===== src/rtl/mod_bram_writer_if.sv =====
// Stream-in and BRAM-write bus of the modulation buffer writer.
// The slave modport is the writer's view; master is the producer/BRAM side.
interface mod_bram_writer_if;
  logic        START;
  logic [7:0]  DIN;
  logic        DIN_VALID;
  logic        DIN_LAST;
  logic        DIN_READY;
  logic        BRAM_WE;
  logic [1:0]  BRAM_SELECT;
  logic [13:0] BRAM_ADDR;
  logic [15:0] BRAM_DATA;
  logic [15:0] MOD_CYCLE;
  logic        BUSY;
  logic        DONE;
  logic        OVERFLOW;

  modport slave (
    input  START, DIN, DIN_VALID, DIN_LAST,
    output DIN_READY, BRAM_WE, BRAM_SELECT, BRAM_ADDR, BRAM_DATA,
           MOD_CYCLE, BUSY, DONE, OVERFLOW
  );

  modport master (
    output START, DIN, DIN_VALID, DIN_LAST,
    input  DIN_READY, BRAM_WE, BRAM_SELECT, BRAM_ADDR, BRAM_DATA,
           MOD_CYCLE, BUSY, DONE, OVERFLOW
  );
endinterface


===== src/rtl/mod_bram_writer.sv =====
// Modulation BRAM writer: packs a byte stream two samples per 16-bit word,
// writes the words through a 14-bit address window, reprograms the page
// offset register whenever the window has to move, and publishes the
// sample count minus one as MOD_CYCLE when the sequence ends.
module mod_bram_writer #(
  parameter logic [1:0]  BRAM_CONFIG_SELECT        = 2'h0,
  parameter logic [1:0]  BRAM_MOD_SELECT           = 2'h1,
  parameter logic [13:0] MOD_BRAM_ADDR_OFFSET_ADDR = 14'h0006,
  parameter int          MAX_SAMPLES               = 65536
) (
  input logic              CLK,
  input logic              RST,
  mod_bram_writer_if.slave bus
);

  localparam logic [16:0] MAX_COUNT = 17'(MAX_SAMPLES);

  typedef enum logic [2:0] {
    IDLE,
    SET_PAGE,
    STREAM,
    FLUSH,
    FIN
  } state_t;

  state_t      state, state_n;
  logic [16:0] count, count_n;
  logic [16:0] count_inc;
  logic [15:0] page, page_n;
  logic [7:0]  held, held_n;
  logic        we, we_n;
  logic [1:0]  sel, sel_n;
  logic [13:0] addr, addr_n;
  logic [15:0] data, data_n;
  logic [15:0] mod_cycle, mod_cycle_n;
  logic        done, done_n;
  logic        overflow, overflow_n;
  logic        accept;

  // Next-state and next-output logic; every BRAM output is computed here and
  // registered below, so each write appears one cycle after its cause.
  always_comb begin
    state_n     = state;
    count_n     = count;
    page_n      = page;
    held_n      = held;
    we_n        = 1'b0;
    sel_n       = sel;
    addr_n      = addr;
    data_n      = data;
    mod_cycle_n = mod_cycle;
    done_n      = 1'b0;
    overflow_n  = overflow;
    accept      = (state == STREAM) && bus.DIN_VALID;
    count_inc   = count + 17'd1;

    case (state)
      IDLE: begin
        if (bus.START) begin
          count_n    = '0;
          page_n     = '0;
          overflow_n = 1'b0;
          state_n    = SET_PAGE;
        end
      end

      SET_PAGE: begin
        we_n    = 1'b1;
        sel_n   = BRAM_CONFIG_SELECT;
        addr_n  = MOD_BRAM_ADDR_OFFSET_ADDR;
        data_n  = page;
        state_n = STREAM;
      end

      STREAM: begin
        if (accept) begin
          if (count == MAX_COUNT) begin
            overflow_n = 1'b1;
          end else begin
            count_n = count_inc;
            if (!count[0]) begin
              held_n = bus.DIN;
            end else begin
              we_n   = 1'b1;
              sel_n  = BRAM_MOD_SELECT;
              addr_n = count[14:1];
              data_n = {bus.DIN, held};
              // Window full and more samples still fit: move to the next page.
              if ((count[14:1] == 14'h3FFF) && !bus.DIN_LAST && (count_inc < MAX_COUNT)) begin
                page_n  = page + 16'd1;
                state_n = SET_PAGE;
              end
            end
          end
          if (bus.DIN_LAST) begin
            state_n = count_n[0] ? FLUSH : FIN;
          end
        end
      end

      FLUSH: begin
        we_n    = 1'b1;
        sel_n   = BRAM_MOD_SELECT;
        addr_n  = count[14:1];
        data_n  = {8'h00, held};
        state_n = FIN;
      end

      FIN: begin
        state_n = IDLE;
      end

      default: begin
        state_n = IDLE;
      end
    endcase

    // DONE and MOD_CYCLE are loaded on entry so both are valid during FIN.
    if (state_n == FIN) begin
      done_n      = 1'b1;
      mod_cycle_n = count_n[15:0] - 16'd1;
    end
  end

  // State and registered outputs, cleared by the synchronous reset.
  always_ff @(posedge CLK) begin
    if (RST) begin
      state     <= IDLE;
      count     <= '0;
      page      <= '0;
      held      <= '0;
      we        <= 1'b0;
      sel       <= '0;
      addr      <= '0;
      data      <= '0;
      mod_cycle <= '0;
      done      <= 1'b0;
      overflow  <= 1'b0;
    end else begin
      state     <= state_n;
      count     <= count_n;
      page      <= page_n;
      held      <= held_n;
      we        <= we_n;
      sel       <= sel_n;
      addr      <= addr_n;
      data      <= data_n;
      mod_cycle <= mod_cycle_n;
      done      <= done_n;
      overflow  <= overflow_n;
    end
  end

  assign bus.DIN_READY   = (state == STREAM);
  assign bus.BUSY        = (state != IDLE);
  assign bus.BRAM_WE     = we;
  assign bus.BRAM_SELECT = sel;
  assign bus.BRAM_ADDR   = addr;
  assign bus.BRAM_DATA   = data;
  assign bus.MOD_CYCLE   = mod_cycle;
  assign bus.DONE        = done;
  assign bus.OVERFLOW    = overflow;

endmodule


===== src/flat_wrapper.sv =====
// flat-port wrapper written by rule: the top's interface ports become plain ports
module mod_bram_writer_flat 
#(
  parameter logic [1:0]  BRAM_CONFIG_SELECT        = 2'h0,
  parameter logic [1:0]  BRAM_MOD_SELECT           = 2'h1,
  parameter logic [13:0] MOD_BRAM_ADDR_OFFSET_ADDR = 14'h0006,
  parameter int          MAX_SAMPLES               = 65536
)
  (CLK, RST, bus_START, bus_DIN, bus_DIN_VALID, bus_DIN_LAST, bus_DIN_READY, bus_BRAM_WE, bus_BRAM_SELECT, bus_BRAM_ADDR, bus_BRAM_DATA, bus_MOD_CYCLE, bus_BUSY, bus_DONE, bus_OVERFLOW);
  mod_bram_writer_if bus_i ();
  input logic CLK;
  input logic RST;
  input wire logic [$bits(bus_i.START)-1:0] bus_START;
  input wire logic [$bits(bus_i.DIN)-1:0] bus_DIN;
  input wire logic [$bits(bus_i.DIN_VALID)-1:0] bus_DIN_VALID;
  input wire logic [$bits(bus_i.DIN_LAST)-1:0] bus_DIN_LAST;
  output wire logic [$bits(bus_i.DIN_READY)-1:0] bus_DIN_READY;
  output wire logic [$bits(bus_i.BRAM_WE)-1:0] bus_BRAM_WE;
  output wire logic [$bits(bus_i.BRAM_SELECT)-1:0] bus_BRAM_SELECT;
  output wire logic [$bits(bus_i.BRAM_ADDR)-1:0] bus_BRAM_ADDR;
  output wire logic [$bits(bus_i.BRAM_DATA)-1:0] bus_BRAM_DATA;
  output wire logic [$bits(bus_i.MOD_CYCLE)-1:0] bus_MOD_CYCLE;
  output wire logic [$bits(bus_i.BUSY)-1:0] bus_BUSY;
  output wire logic [$bits(bus_i.DONE)-1:0] bus_DONE;
  output wire logic [$bits(bus_i.OVERFLOW)-1:0] bus_OVERFLOW;
  assign bus_i.START = bus_START;
  assign bus_i.DIN = bus_DIN;
  assign bus_i.DIN_VALID = bus_DIN_VALID;
  assign bus_i.DIN_LAST = bus_DIN_LAST;
  assign bus_DIN_READY = bus_i.DIN_READY;
  assign bus_BRAM_WE = bus_i.BRAM_WE;
  assign bus_BRAM_SELECT = bus_i.BRAM_SELECT;
  assign bus_BRAM_ADDR = bus_i.BRAM_ADDR;
  assign bus_BRAM_DATA = bus_i.BRAM_DATA;
  assign bus_MOD_CYCLE = bus_i.MOD_CYCLE;
  assign bus_BUSY = bus_i.BUSY;
  assign bus_DONE = bus_i.DONE;
  assign bus_OVERFLOW = bus_i.OVERFLOW;
  mod_bram_writer #(.BRAM_CONFIG_SELECT(BRAM_CONFIG_SELECT), .BRAM_MOD_SELECT(BRAM_MOD_SELECT), .MOD_BRAM_ADDR_OFFSET_ADDR(MOD_BRAM_ADDR_OFFSET_ADDR), .MAX_SAMPLES(MAX_SAMPLES)) u_core (.CLK(CLK), .RST(RST), .bus(bus_i));
endmodule

===== config.mk =====
export PLATFORM = ihp-sg13g2
export DESIGN_NAME = mod_bram_writer_flat
export DESIGN_NICKNAME = d
export VERILOG_FILES = /design/src/rtl/mod_bram_writer_if.sv /design/src/rtl/mod_bram_writer.sv /design/src/flat_wrapper.sv
export SDC_FILE = /design/constraint.sdc
export NUM_CORES = 1
export LEC_CHECK = 0
export BUFFER_PORTS_ARGS = -buffer_cell sg13g2_buf_2
export CORE_ASPECT_RATIO = 1.1
export CORE_MARGIN = 20
export CORE_UTILIZATION = 60
export CTS_BUF_LIST = sg13g2_buf_8 sg13g2_buf_16
export CTS_CLUSTER_SIZE = 8
export DETAILED_ROUTE_END_ITERATION = 12
export PLACE_DENSITY = 0.84
export SYNTH_ARGS = -nofsm -noshare
export SYNTH_HDL_FRONTEND = slang
export SYNTH_SLANG_ARGS = --single-unit

===== constraint.sdc =====
create_clock -name CLK -period 3.3 [get_ports CLK]
set_input_delay 0.33 -clock CLK [delete_from_list [all_inputs] [get_ports CLK]]
set_output_delay 0.33 -clock CLK [all_outputs]
set_load 0.05 [all_outputs]

* After elaboration in Yosys (flattened, before gate mapping) *
Cells that the tools add are included.

operators by class
  add/subtract/negate cells = 3
  order comparisons = 1
  equal/unequal tests = 12
  muxes and demuxes = 41
  bitwise logic cells = 2
  reduce and logical (&&, ||, !) cells = 14

operators by type and width
  kind                   count
  $mux 16                8
  $mux 17                5
  $pmux 16 s3            1
  $mux 14                3
  $pmux 14 s3            1
  $pmux 17 s2            1
  $pmux 16 s2            1
  $mux 3                 7
  $add 17x1->17 const B  1
  $eq 17x17->1 const B   1
  $lt 17x17->1 const B   1
  $add 16x1->16 const B  1
  $reduce_and 4->1       4
  $sub 16x1->16 const B  1
  $eq 14x14->1 const B   1
  $pmux 3 s4             1
  $ne 2x1->1 const B     4
  $mux 1                 7
  $eq 3x2->1 const B     2
  $mux 2                 3
  $pmux 2 s3             1
  $reduce_and 6->1       1
  $reduce_bool 3->1      2
  $ne 2x2->1 const B     2
  9 further kinds        13

word-level totals
  register bits after elaboration = 95
  word-level logic and storage cells = 85

* Longest topological paths before layout *
Gate-level depths: netlist of run 1.

  word-level depth = 11
  gate-level depth with buffers = 12

* Worst setup path after synthesis of run 1 *
No wires, ideal clock.

  path kind = flip-flop to flip-flop
  start = register u_core.bus.DONE (netlist name)
  end = register u_core.mod_cycle[13], in the netlist u_core.bus.MOD_CYCLE[13]
  setup time = 0.124 ns
  arrival = 1.731 ns
  data required time = 3.176 ns
  path slack = 1.445 ns
  cell stages (with the launch flop) = 12
  buffers on the path = 3
  clock period less this slack = 1.855 ns
  cell sequence = dfrbpq_1 > buf_4 > or2_1 > buf_4 > nor4_2 > a21oi_2 > nor4_2 > nand4_1 > buf_2 > nor2_1 > mux2_1 > a21oi_1

RTL lines
  what                  line                    text
  end signal, assigned  mod_bram_writer.sv:148  mod_cycle <= mod_cycle_n;
  end, declared         mod_bram_writer.sv:35   logic [15:0] mod_cycle, mod_cycle_n;

* Worst setup path in the final report of run 1 *
  start = register u_core.count[7]
  end = register u_core.page[11]

between the ends
  cells in the longest elaborated chain, start to end = 5
  elaborated cells on any way between the ends = 9
  those cells by class = add/sub (1); order compare (1); eq/ne (4); reduce/logical (3)

RTL lines
  what                                                      line                                          text
  start, declared                                           mod_bram_writer.sv:27                         logic [16:0] count, count_n;
  start signal, assigned                                    mod_bram_writer.sv:141                        count <= count_n;
  $add 17x1->17 / $eq 14x14->1 (equally long branches)      mod_bram_writer.sv:55, mod_bram_writer.sv:89
  $lt 17x17->1 / $logic_and 1x1->1 (equally long branches)  mod_bram_writer.sv:89                         if ((count[14:1] == 14'h3FFF) && !bus.DIN_LAST && (count_inc < MAX_COUNT)) begin
  $logic_and 1x1->1                                         mod_bram_writer.sv:89
  $ne 2x1->1 (no source line)                               --
  $reduce_and 6->1 (no source line) (*)                     --
  end signal, assigned                                      mod_bram_writer.sv:142                        page <= page_n;
  end, declared                                             mod_bram_writer.sv:29                         logic [15:0] page, page_n;

Every way passes the cells marked *; elsewhere a longest branch is shown, timed or not.
A chain may end at the register's enable or synchronous reset.

==> reports/qor.txt, run 1 <==
status: complete, but fails checks
failing checks: max-fanout violations
setup TNS: 0 ns
CTS root buf: buf_8
Die Span Y: 171 um
min Tclk post-route: 2.48 ns
static leakage: 314 nW
# rows: 34
HPWL after DPL: 14700 um
final setup skew: 0.00635 ns
placed insts: 747
# diodes: 0
RSZ-0062 raised after global routing: false
HP Class: in -> reg
wire per inst: 24.4 um
Setup Crit Path Kind: reg -> reg
Post-route DRC: 0
Max-Cap Viols: 0
DRT iter0 DRCs: 357
Hold Crit Endpoint: u_core.held[7]
CTS clk-pin slew, worst paths: 0.03 ns
CTS tree: built
Cells after Synth: 602
Worst Hold Depth: 3
WL Metal2: 10600 um
Arr. time, crit path: 2.64 ns
DRT Pass-1 Iters: 4
crit start category: register
postcts setup bufs: 0
# Taps: 0
Total Wirelength: 18700 um
cts hold-fix bufs: 0
flops & latches, synth: 93
Final Hold Vio Count: 0
Vias: 4568
Power Density: 248 nW/um^2
synth unique cells: 35
vias per cell: 5.96
antenna violations before repair: 0
grt total ovfl: 0
ANT nets after route: 0
core area: 15300 um^2
Cell Area, Synth: 9400 um^2
cell taking the most area after synthesis: dfrbpq_1
max-fanout violation count: 1
layout cell share with drive strength beyond 1: 11.7%
Power Total: 0.00277 W
FF-to-FF setup slack: 0.82 ns
Initial Utilization: 61.4%
R2R Path End: u_core.page[11]
Worst R2R Path Depth: 8
cts bufs inserted: 17
crit-path max FO: 8
Final GP Congestion: 0.531
vias in the first global route: 4397
die area: 27300 um^2
pin count of the biggest net entering global routing: 17
total track usage: 9.37%
Metal4 wire len: 1070 um
H-tree depth: 4
total clock sinks: 93
die span in x: 159 um
# IOs: 66
Synth Area per Inst: 15.6 um^2
DR WL Metal3: 6980 um
layout net count: 779
top post-synthesis cells by area: dfrbpq_1 48%, a21oi_1 7.6%, nand2_1 6.0%
IO buf count: 64
Final setup viols: 0
CP endpoint kind: register
Synth top area share: 48.5%
VDD IR max: 0.00467 V
Worst Tran Pin Value: 0.595 ns
Area Overhead vs Synth: 18.8%
slew margin rel.: 76.3%
Primary FF master, synth: dfrbpq_1
Hold Startpoint: bus_DIN[7]
YS warnings: 1
R2R Path Start: u_core.count[7]
first-pass GRT wire length: 29200 um
sequential fraction of the synthesis area: 48.5%
Final Max Slew Viols: 0
WP data required: 3.47 ns
fmax: 0.404 GHz
worst skew pair latency: 0.29 ns
Longest Clk Path Bufs: 2
crit share post-route: 75.0%
Resized Gates After CTS: 0
commonest non-fill, non-tap cells in the layout: 93 x dfrbpq_1, 93 x tiehi, 79 x a21oi_1, 78 x nand2_1, 64 x buf_2
non-filler instance count after layout: 767
[Yosys cell counts, types with 2 or more instances]
library cell / number
buf_8: 6
xor2_1: 13
buf_4: 7
and4_1: 5
o21ai_1: 26
nand2b_1: 11
mux2_1: 10
or4_1: 2
xnor2_1: 15
buf_2: 10
or3_1: 2
nor2_1: 61
nor4_2: 6
nor3_1: 24
a21o_1: 5
a221oi_1: 2
nor4_1: 7
buf_1: 34
nor2b_1: 5
or2_1: 4
a21oi_1: 79
inv_1: 17
a22oi_1: 3
and3_1: 6
and2_1: 10
nand4_1: 14
nand2_1: 78
dfrbpq_1: 93
nand3_1: 41
[metal layers]
layer	up-vias	share of wire (%)	track usage (%)
Metal5	-	0	0
Metal4	0	5.7	0.309
Metal3	179	37	12.0
Metal2	2039	57	27.3
Metal1	2350	-	-
[registers in the layout (all words and copies together), names as in the netlist, 2 cells and up]
signal,flops
u_core.bus.MOD_CYCLE,16
u_core.bus.BRAM_DATA,16
u_core.held,8
u_core.count,17
u_core.state,2
u_core.bus.BRAM_ADDR,14
u_core.page,16
[how the worst max path moves through the flow]
stage | startpoint | end | slack [ns] | cells after the start
after global placement | u_core.count[7] | u_core.page[14] | 1.01 | 8
after CTS | u_core.count[7] | u_core.page[11] | 0.80 | 8
final | u_core.count[7] | u_core.page[11] | 0.82 | 8
after detailed placement | u_core.count[7] | u_core.page[11] | 0.84 | 8
after floorplan | u_core.bus.DONE | u_core.bus.MOD_CYCLE[13] | 1.44 | 11
after global routing | u_core.count[7] | u_core.page[11] | 0.62 | 8
[report_power, final]
group	total [W]	switching, W	internal, W
clock network	0.00106	0.000337	0.000727
registers	0.00155	0.00000539	0.00154
logic	0.000156	0.000114	0.0000417
total	0.00277	0.000456	0.00231
[cell type report]
| class | instances | area (um^2) |
|---|---|---|
| Sequential cell | 93 | 4560 |
| Multi-Input combinational cell | 433 | 4150 |
| Fill cell | 728 | 4140 |
| Timing Repair Buffer | 110 | 914 |
| Clock buffer | 17 | 749 |
| Tie cell | 94 | 682 |
| Inverter | 17 | 92.5 |
| Clock inverter | 3 | 16.3 |
[cell families (layout without fill, tap and decap cells)]
logic type	Yosys count	in the layout	synth area share [%]
other	2	94	0.154
muxes	10	10	1.93
xor gates and xnor gates	28	28	4.33
buffers and inverters	74	147	7.16
AOI/OAI and AO/OA	116	116	11.6
DFF	93	93	48.5
and+or+nand+nor	279	279	26.3
[worst max-delay path: stages (launching register included)]
cell and delay (ns):
dfrbpq_1 0.26, nand4_1 0.38, nor4_2 0.27, nand4_1 0.20, a221oi_1 0.37, nand4_1 0.46, nor3_1 0.22, xnor2_1 0.13
nor2_1 0.05
[per-stage QoR]
stage | hold WS [ns] | cell area (um^2) | worst slack (ns) | utilization, %
after floorplan | 0.284 | 10100 | 1.44 | -
after global placement | 0.277 | 10400 | 1.01 | 68.0
after detailed placement | 0.280 | 10400 | 0.841 | 68.0
after CTS | 0.203 | 11200 | 0.798 | 73.0
after global routing | 0.215 | 11200 | 0.622 | 73.0
final | 0.225 | 11200 | 0.824 | 73.0
Note: power is estimated with default switching activity, not from simulation.
==> inputs of run 2 (changes only) <==
ABC_AREA = 1   (was default)
CORE_UTILIZATION = 52   (was 60)
PLACE_DENSITY = 0.78   (was 0.84)
clock period = 2.1 ns   (was 3.3 ns; I/O delays follow)
==> run 2 against run 1 <==
Net effect: the run still ends with max-fanout violations unresolved; cell area shrank 3.5%; non-clock buffer count grew 15; area after synthesis shrank 11%; largest cell class unchanged.
==> reports/qor.txt, run 2 <==
status: complete, but fails checks
failing checks: max-fanout violations
Core Util, Final: 69.6% (-3.4 points)
CTS tree: built
R2R Path End: u_core.bus.MOD_CYCLE[15]
static leakage: 349 nW (+11%)
dpl ws: -0.00339 ns (-0.844 ns)
worst setup path start: u_core.state[0]
Total Wirelength: 17500 um (-6.3%)
crit share post-route: 96.8% (+22 points)
WL Metal2: 10200 um (-3.7%)
crit-path max FO: 4 (-4)
Setup Crit Path Kind: reg -> reg
layout cell share with drive strength beyond 1: 16.4% (+4.7 points)
post-synthesis mux area share: 0% (-1.9 points)
fmax: 0.492 GHz (+22%)
Final Hold Vio Count: 0 (unchanged)
CP endpoint kind: register
CTS root buf: buf_8
Top reg by flops: u_core.count
Cell Area, Synth: 8380 um^2 (-11%)
Final GP Congestion: 0.493 (-7.0%)
# Taps: 0 (unchanged)
Worst Tran Pin Value: 0.339 ns (-0.257 ns)
largest family of logic cells by synthesized area: simple AND/OR/NAND/NOR gates
wire per inst: 22.8 um (-6.4%)
Post-route DRC: 0 (unchanged)
HP Class: in -> reg
Min Hold Slack: 0.0729 ns (-0.152 ns)
Longest Clk Path Bufs: 2 (unchanged)
cts hold-fix bufs: 0 (unchanged)
total track usage: 8.35% (-1.0 points)
vias per cell: 5.64 (-5.2%)
layout net count: 768 (-1.4%)
worst setup margin: 0.0678 ns (-0.757 ns)
DRT Pass-1 Iters: 4 (unchanged)
# diodes: 0 (unchanged)
count leader, synth: dfrbpq_1
Cells after Synth: 547 (-9.1%)
synth unique cells: 29 (-17%)
# rows: 34 (unchanged)
total clock sinks: 93 (unchanged)
vias in the first global route: 4026 (-8.4%)
commonest non-fill, non-tap cells in the layout: 93 x tiehi, 89 x dfrbpq_1, 86 x nor2_1, 76 x inv_1, 70 x a21oi_1
DR WL Metal3: 6120 um (-12%)
sequential fraction of the synthesis area: 54.4% (+5.9 points)
antenna violations before repair: 0 (unchanged)
die span in x: 161 um (+1.1%)
non-filler instance count after layout: 768 (+0.13%)
cts bufs inserted: 17 (unchanged)
max-fanout violation count: 1 (unchanged)
YS warnings: 1 (unchanged)
first-pass GRT wire length: 26700 um (-8.4%)
Primary FF master, synth: dfrbpq_1
RSZ-0062 raised after global routing: true
flops & latches, synth: 93 (unchanged)
FF-to-FF setup slack: 0.07 ns (-0.76 ns)
max FFs per register: 17 (unchanged)
# IOs: 66 (unchanged)
cell taking the most area after synthesis: dfrbpq_1
synth cell count leaders: 93 x dfrbpq_1, 89 x nor2_1, 70 x a21oi_1
crit start category: register
core area: 15500 um^2 (+1.2%)
die area: 27900 um^2 (+2.1%)
HPWL after DPL: 13700 um (-6.9%)
Area Overhead vs Synth: 28.6%
Hold Startpoint: RST
pin count of the biggest net entering global routing: 17 (unchanged)
Worst R2R Path Depth: 18 (+10)
xor/xnor share of the synthesized area: 1.39% (-2.9 points)
Initial Utilization: 54.1% (-7.3 points)
slew margin rel.: 86.5% (+10 points)
post-synthesis simple-gate area fraction: 20.5% (-5.9 points)
worst skew pair latency: 0.30 ns (about the same)
Final Max Slew Viols: 0 (unchanged)
Power Density: 425 nW/um^2 (+71%)
min Tclk post-route: 2.03 ns (-0.443 ns)
Hold Crit Endpoint: u_core.bus.MOD_CYCLE[1]
final setup skew: 0.00315 ns (-0.00320 ns)
VDD IR max: 0.00591 V (+27%)
Worst Hold Depth: 2 (-1)
IO buf count: 64 (unchanged)
Synth top area share: 54.4% (+5.9 points)
placed insts: 723 (-3.2%)
post-synthesis compound-gate area fraction: 16.3% (+4.7 points)
Max-Cap Viols: 0 (unchanged)
Vias: 4335 (-5.1%)
Highest Signal Layer: Metal4
Arr. time, crit path: 2.22 ns (-0.42 ns)
Final setup viols: 0 (unchanged)
grt total ovfl: 0 (unchanged)
top post-synthesis cells by area: dfrbpq_1 54%, nor2_1 7.7%, a21oi_1 7.6%
Metal4 wire len: 1150 um (+7.1%)
H-tree depth: 4 (unchanged)
Synth Area per Inst: 15.3 um^2 (-1.9%)
R2R Path Start: u_core.state[0]
DRT iter0 DRCs: 306 (-14%)
commonest non-fill, non-tap cell in the layout: tiehi
WP data required: 2.28 ns (-1.19 ns)
Die Span Y: 173 um (+1.1%)
ANT nets after route: 0 (unchanged)
CTS clk-pin slew, worst paths: 0.03 ns (about the same)
-- run 2: timing repair --
| item | in CTS | in global routing |
|---|---|---|
| setup buffers | 1 | 12 |
| resized for setup | 1 | 18 |
| setup endpoints to repair | 1 | 18 |
| pin swaps | 0 | 10 |
-- run 2: worst max path at each step --
stage | to | slack (ns) | cells past startpoint
6_report | u_core.bus.MOD_CYCLE[15] | 0.07 | 18
5_1_grt | u_core.bus.MOD_CYCLE[15] | -0.08 | 18
4_1_cts | u_core.bus.MOD_CYCLE[15] | 0.08 | 16
3_5_place_dp | u_core.bus.MOD_CYCLE[15] | -0.003 | 17
3_3_place_gp | u_core.bus.MOD_CYCLE[15] | 0.13 | 16
2_1_floorplan | u_core.bus.MOD_CYCLE[15] | -0.33 | 18
-- run 2: stage by stage --
stage          power [W]  cell area [um^2]  setup TNS, ns
4_1_cts          0.00460             10600              0
3_3_place_gp     0.00285              9760              0
5_1_grt          0.00471             10800         -0.155
6_report         0.00458             10800              0
2_1_floorplan    0.00275              9050          -1.31
3_5_place_dp     0.00286              9760       -0.00339
-- run 2: kinds of logic (layout without fill, tap and decap cells) --
group                     count (synthesis)  after routing
xor gates and xnor gates                  8              8
buffers and inverters                    95            224
AOI/OAI and AO/OA                       146            146
DFF                                      93             93
and+or+nand+nor                         203            203
other                                     2             94
-- run 2: final cells by class --
type / count / area (um^2)
fillers: 788 / 4710
flip-flops and latches: 93 / 4560
multi-input cells: 357 / 3270
repair buffers: 125 / 1040
clock buffers: 17 / 749
tie cells: 94 / 682
inverters: 67 / 386
clock inverters: 15 / 81.6
-- run 2: power breakdown --
part / switching (W) / internal [W] / total, W
combinational: 0.000260 / 0.0000944 / 0.000354
sequential: 0.0000194 / 0.00248 / 0.00250
clock: 0.000568 / 0.00116 / 0.00173
total: 0.000846 / 0.00373 / 0.00458
-- run 2: metal layers --
metal / global-route usage, % / vias to the layer above
Metal4: 0.128 / 0
Metal1: - / 2228
Metal2: 24.2 / 1913
Metal5: 0 / -
Metal3: 10.6 / 194
-- run 2: worst max-delay path, stage by stage, from the launching register on --
cell and delay (ns):
dfrbpq_1 0.20, inv_4 0.03, nand3_1 0.11, buf_1 0.10, nor2b_2 0.08, nand2_2 0.10, nor2_2 0.11, nand2_2 0.08
nor2b_2 0.11, nor3_2 0.09, nand3_1 0.12, nor3_2 0.10, nand3_1 0.16, nor3_2 0.17, nand3_1 0.17, nand2_2 0.06
nand2_2 0.05, nor2b_2 0.06, nor2b_2 0.03
==> inputs of run 3 (changes only) <==
CORE_MARGIN = 25   (was 20)
REMOVE_ABC_BUFFERS = 1   (was default)
==> run 3 against run 2 <==
Net effect: the flow still finishes with violations (max-fanout violations); worst hold slack improved by 0.052 ns; non-clock buffer count increased by 5; critical path depth decreased by 1; combinational power increased by 2%; largest cell class unchanged.
==> reports/qor.txt, run 3 (synthesized netlist as in run 2, its figures left out) <==
Max-Cap Viols: 0 (unchanged)
pin count of the biggest net entering global routing: 17 (unchanged)
Metal4 Track Usage GR: 0.299% (+0.17 points)
CTS root buf: buf_8
VDD IR max: 0.00539 V (-8.9%)
final setup skew: 0.00566 ns (+0.00251 ns)
register share of total power: 55.1% (+0.6 points)
Longest Clk Path Bufs: 2 (unchanged)
grt total ovfl: 0 (unchanged)
non-filler instance count after layout: 761 (-0.91%)
Power Total: 0.00453 W (-1.1%)
core area: 15500 um^2 (unchanged)
CTS tree: built
DRT Pass-1 Iters: 4 (unchanged)
layout cell share with drive strength beyond 1: 16.3% (-0.11 points)
placed insts: 724 (+0.14%)
crit-path max FO: 7 (+3)
NetSw: 0.000809 W (-4.5%)
routing usage on Metal2: 20.7% (-3.6 points)
crit share post-route: 95.8% (-0.99 points)
WP data required: 2.28 ns (about the same)
vias per cell: 5.68 (+0.69%)
failing checks: max-fanout violations
CP max stage delay: 0.19 ns (about the same)
setup TNS: 0 ns (unchanged)
Final Max Slew Viols: 0 (unchanged)
clock power share: 36.9% (-0.9 points)
fmax: 0.497 GHz (+1.0%)
commonest non-fill, non-tap cells in the layout: 93 x tiehi, 88 x dfrbpq_1, 87 x nor2_1, 70 x a21oi_1, 66 x buf_2
Top reg by flops: u_core.count
max FFs per register: 17 (unchanged)
H-tree depth: 4 (unchanged)
status: complete, but fails checks
Power Density: 422 nW/um^2 (-0.61%)
Vias: 4325 (-0.23%)
wire per inst: 23.2 um (+1.7%)
antenna violations before repair: 0 (unchanged)
commonest non-fill, non-tap cell in the layout: tiehi
Logic pwr share: 8.0% (+0.3 points)
HP Class: in -> reg
CP endpoint kind: register
crit start category: register
Die Span Y: 183 um (+5.8%)
worst path cell trace: inv_4 > nand3_1 > nor2b_2 > nand2_2 > nor2_2 > nand2_2 > nor2b_2 > nor3_2 > nand3_1 > nor3_2 > nand3_1 > nor3_2 > nand3_1 > nand2_2 > nand2_2 > nor2b_2 > nor2b_2
Core Util, Final: 69.3% (-0.32 points)
static leakage: 360 nW (+3.2%)
cts bufs inserted: 17 (unchanged)
CTS clk-pin slew, worst paths: 0.03 ns (about the same)
switching share of power: 17.8% (-0.64 points)
Total Wirelength: 17600 um (+0.78%)
die span in x: 171 um (+6.2%)
slew margin rel.: 87.3% (+0.87 points)
layout net count: 773 (+0.65%)
max-fanout violation count: 1 (unchanged)
vias in the first global route: 4271 (+6.1%)
GRT Metal3 Usage: 10.8% (+0.18 points)
die area: 31300 um^2 (+12%)
Final setup viols: 0 (unchanged)
GRT busiest layer: Metal2
Post-route DRC: 0 (unchanged)
RSZ-0062 raised after global routing: true
# diodes: 0 (unchanged)
Worst Tran Pin Value: 0.317 ns (-0.0217 ns)
Area Overhead vs Synth: 28.1%
cts hold-fix bufs: 0 (unchanged)
Final Hold Vio Count: 0 (unchanged)
total clock sinks: 93 (unchanged)
Final GP Congestion: 0.507 (+2.7%)
Initial Utilization: 54.1% (unchanged)
# Taps: 0 (unchanged)
Setup Crit Path Kind: reg -> reg
worst skew pair latency: 0.29 ns (about the same)
total track usage: 7.68% (-0.68 points)
DRT iter0 DRCs: 227 (-26%)
# IOs: 66 (unchanged)
slowest CP cell: dfrbpq_2
# rows: 34 (unchanged)
P_int: 0.00372 W (-0.28%)
min Tclk post-route: 2.01 ns (-0.0208 ns)
Arr. time, crit path: 2.19 ns (-0.03 ns)
ANT nets after route: 0 (unchanged)
HPWL after DPL: 13500 um (-1.3%)
IO buf count: 64 (unchanged)
first-pass GRT wire length: 27300 um (+2.4%)
==> run 3: cell types whose count changed in the layout (fill, tap and decap cells not counted), moves of 2 or more <==
cell / before / now
nor3_1: 19 / 22
buf_1: 58 / 62
nor3_2: 8 / 5
inv_1: 76 / 64
nand2_1: 22 / 24
nand2_2: 13 / 11
==> run 3: final timing paths <==
kind | start | endpoint | slack, ns | cells after the start
max | u_core.bus.DONE | u_core.bus.MOD_CYCLE[15] | 0.09 | 17
min | RST | u_core.count[11] | 0.12 | 2
max reg2reg | u_core.bus.DONE | u_core.bus.MOD_CYCLE[15] | 0.09 | 17
min reg2reg | u_core.held[2] | u_core.held[2] | 0.29 | 2
==> run 3: final cells by class <==
cell class	count	area [um^2]
fill	752	4760
sequential	93	4570
multi-input combinational	357	3240
timing repair buffer	130	1090
clock buffer	17	749
tie	94	682
inverter	67	383
clock inverter	3	16.3
==> run 3: timing repair <==
item,CTS,global route
setup buffers,0,17
resized for setup,1,20
pin swaps,0,11
gates cloned,0,0
endpoints found under the setup margin,1,21
==> run 3: critical path, delay by kind of cell (launching register included) <==
kind | cells | cell delay (ns)
AND/OR/NAND/NOR | 16 | 1.66
flip-flops | 1 | 0.19
buffers and inverters | 1 | 0.04
==> run 3: power by group through the flow <==
| stage | Clock (W) | Sequential, W | Combinational (W) |
|---|---|---|---|
| 2_1_floorplan | 0 | 0.00259 | 0.000141 |
| 3_3_place_gp | 0 | 0.00252 | 0.000333 |
| 3_5_place_dp | 0 | 0.00252 | 0.000339 |
| 4_1_cts | 0.00170 | 0.00250 | 0.000341 |
| 5_1_grt | 0.00177 | 0.00250 | 0.000397 |
| 6_report | 0.00167 | 0.00250 | 0.000360 |
==> run 3: metal layers <==
metal / vias to the layer above / share of wire [%] / routed length, um
Metal2: 1900 / 56 / 9800
Metal4: 2 / 6.2 / 1090
Metal5: - / 0.074 / 13
Metal3: 201 / 38 / 6740
Metal1: 2222 / - / -
==> run 3: through the flow <==
| stage | instance area (um^2) | setup WS [ns] | hold WS (ns) |
|---|---|---|---|
| after detailed placement | 9760 | 0.00473 | 0.283 |
| after floorplan | 8820 | -0.478 | 0.262 |
| after global routing | 10700 | -0.0779 | 0.101 |
| after global placement | 9760 | 0.150 | 0.276 |
| final | 10700 | 0.0886 | 0.125 |
| after CTS | 10500 | 0.00269 | 0.113 |
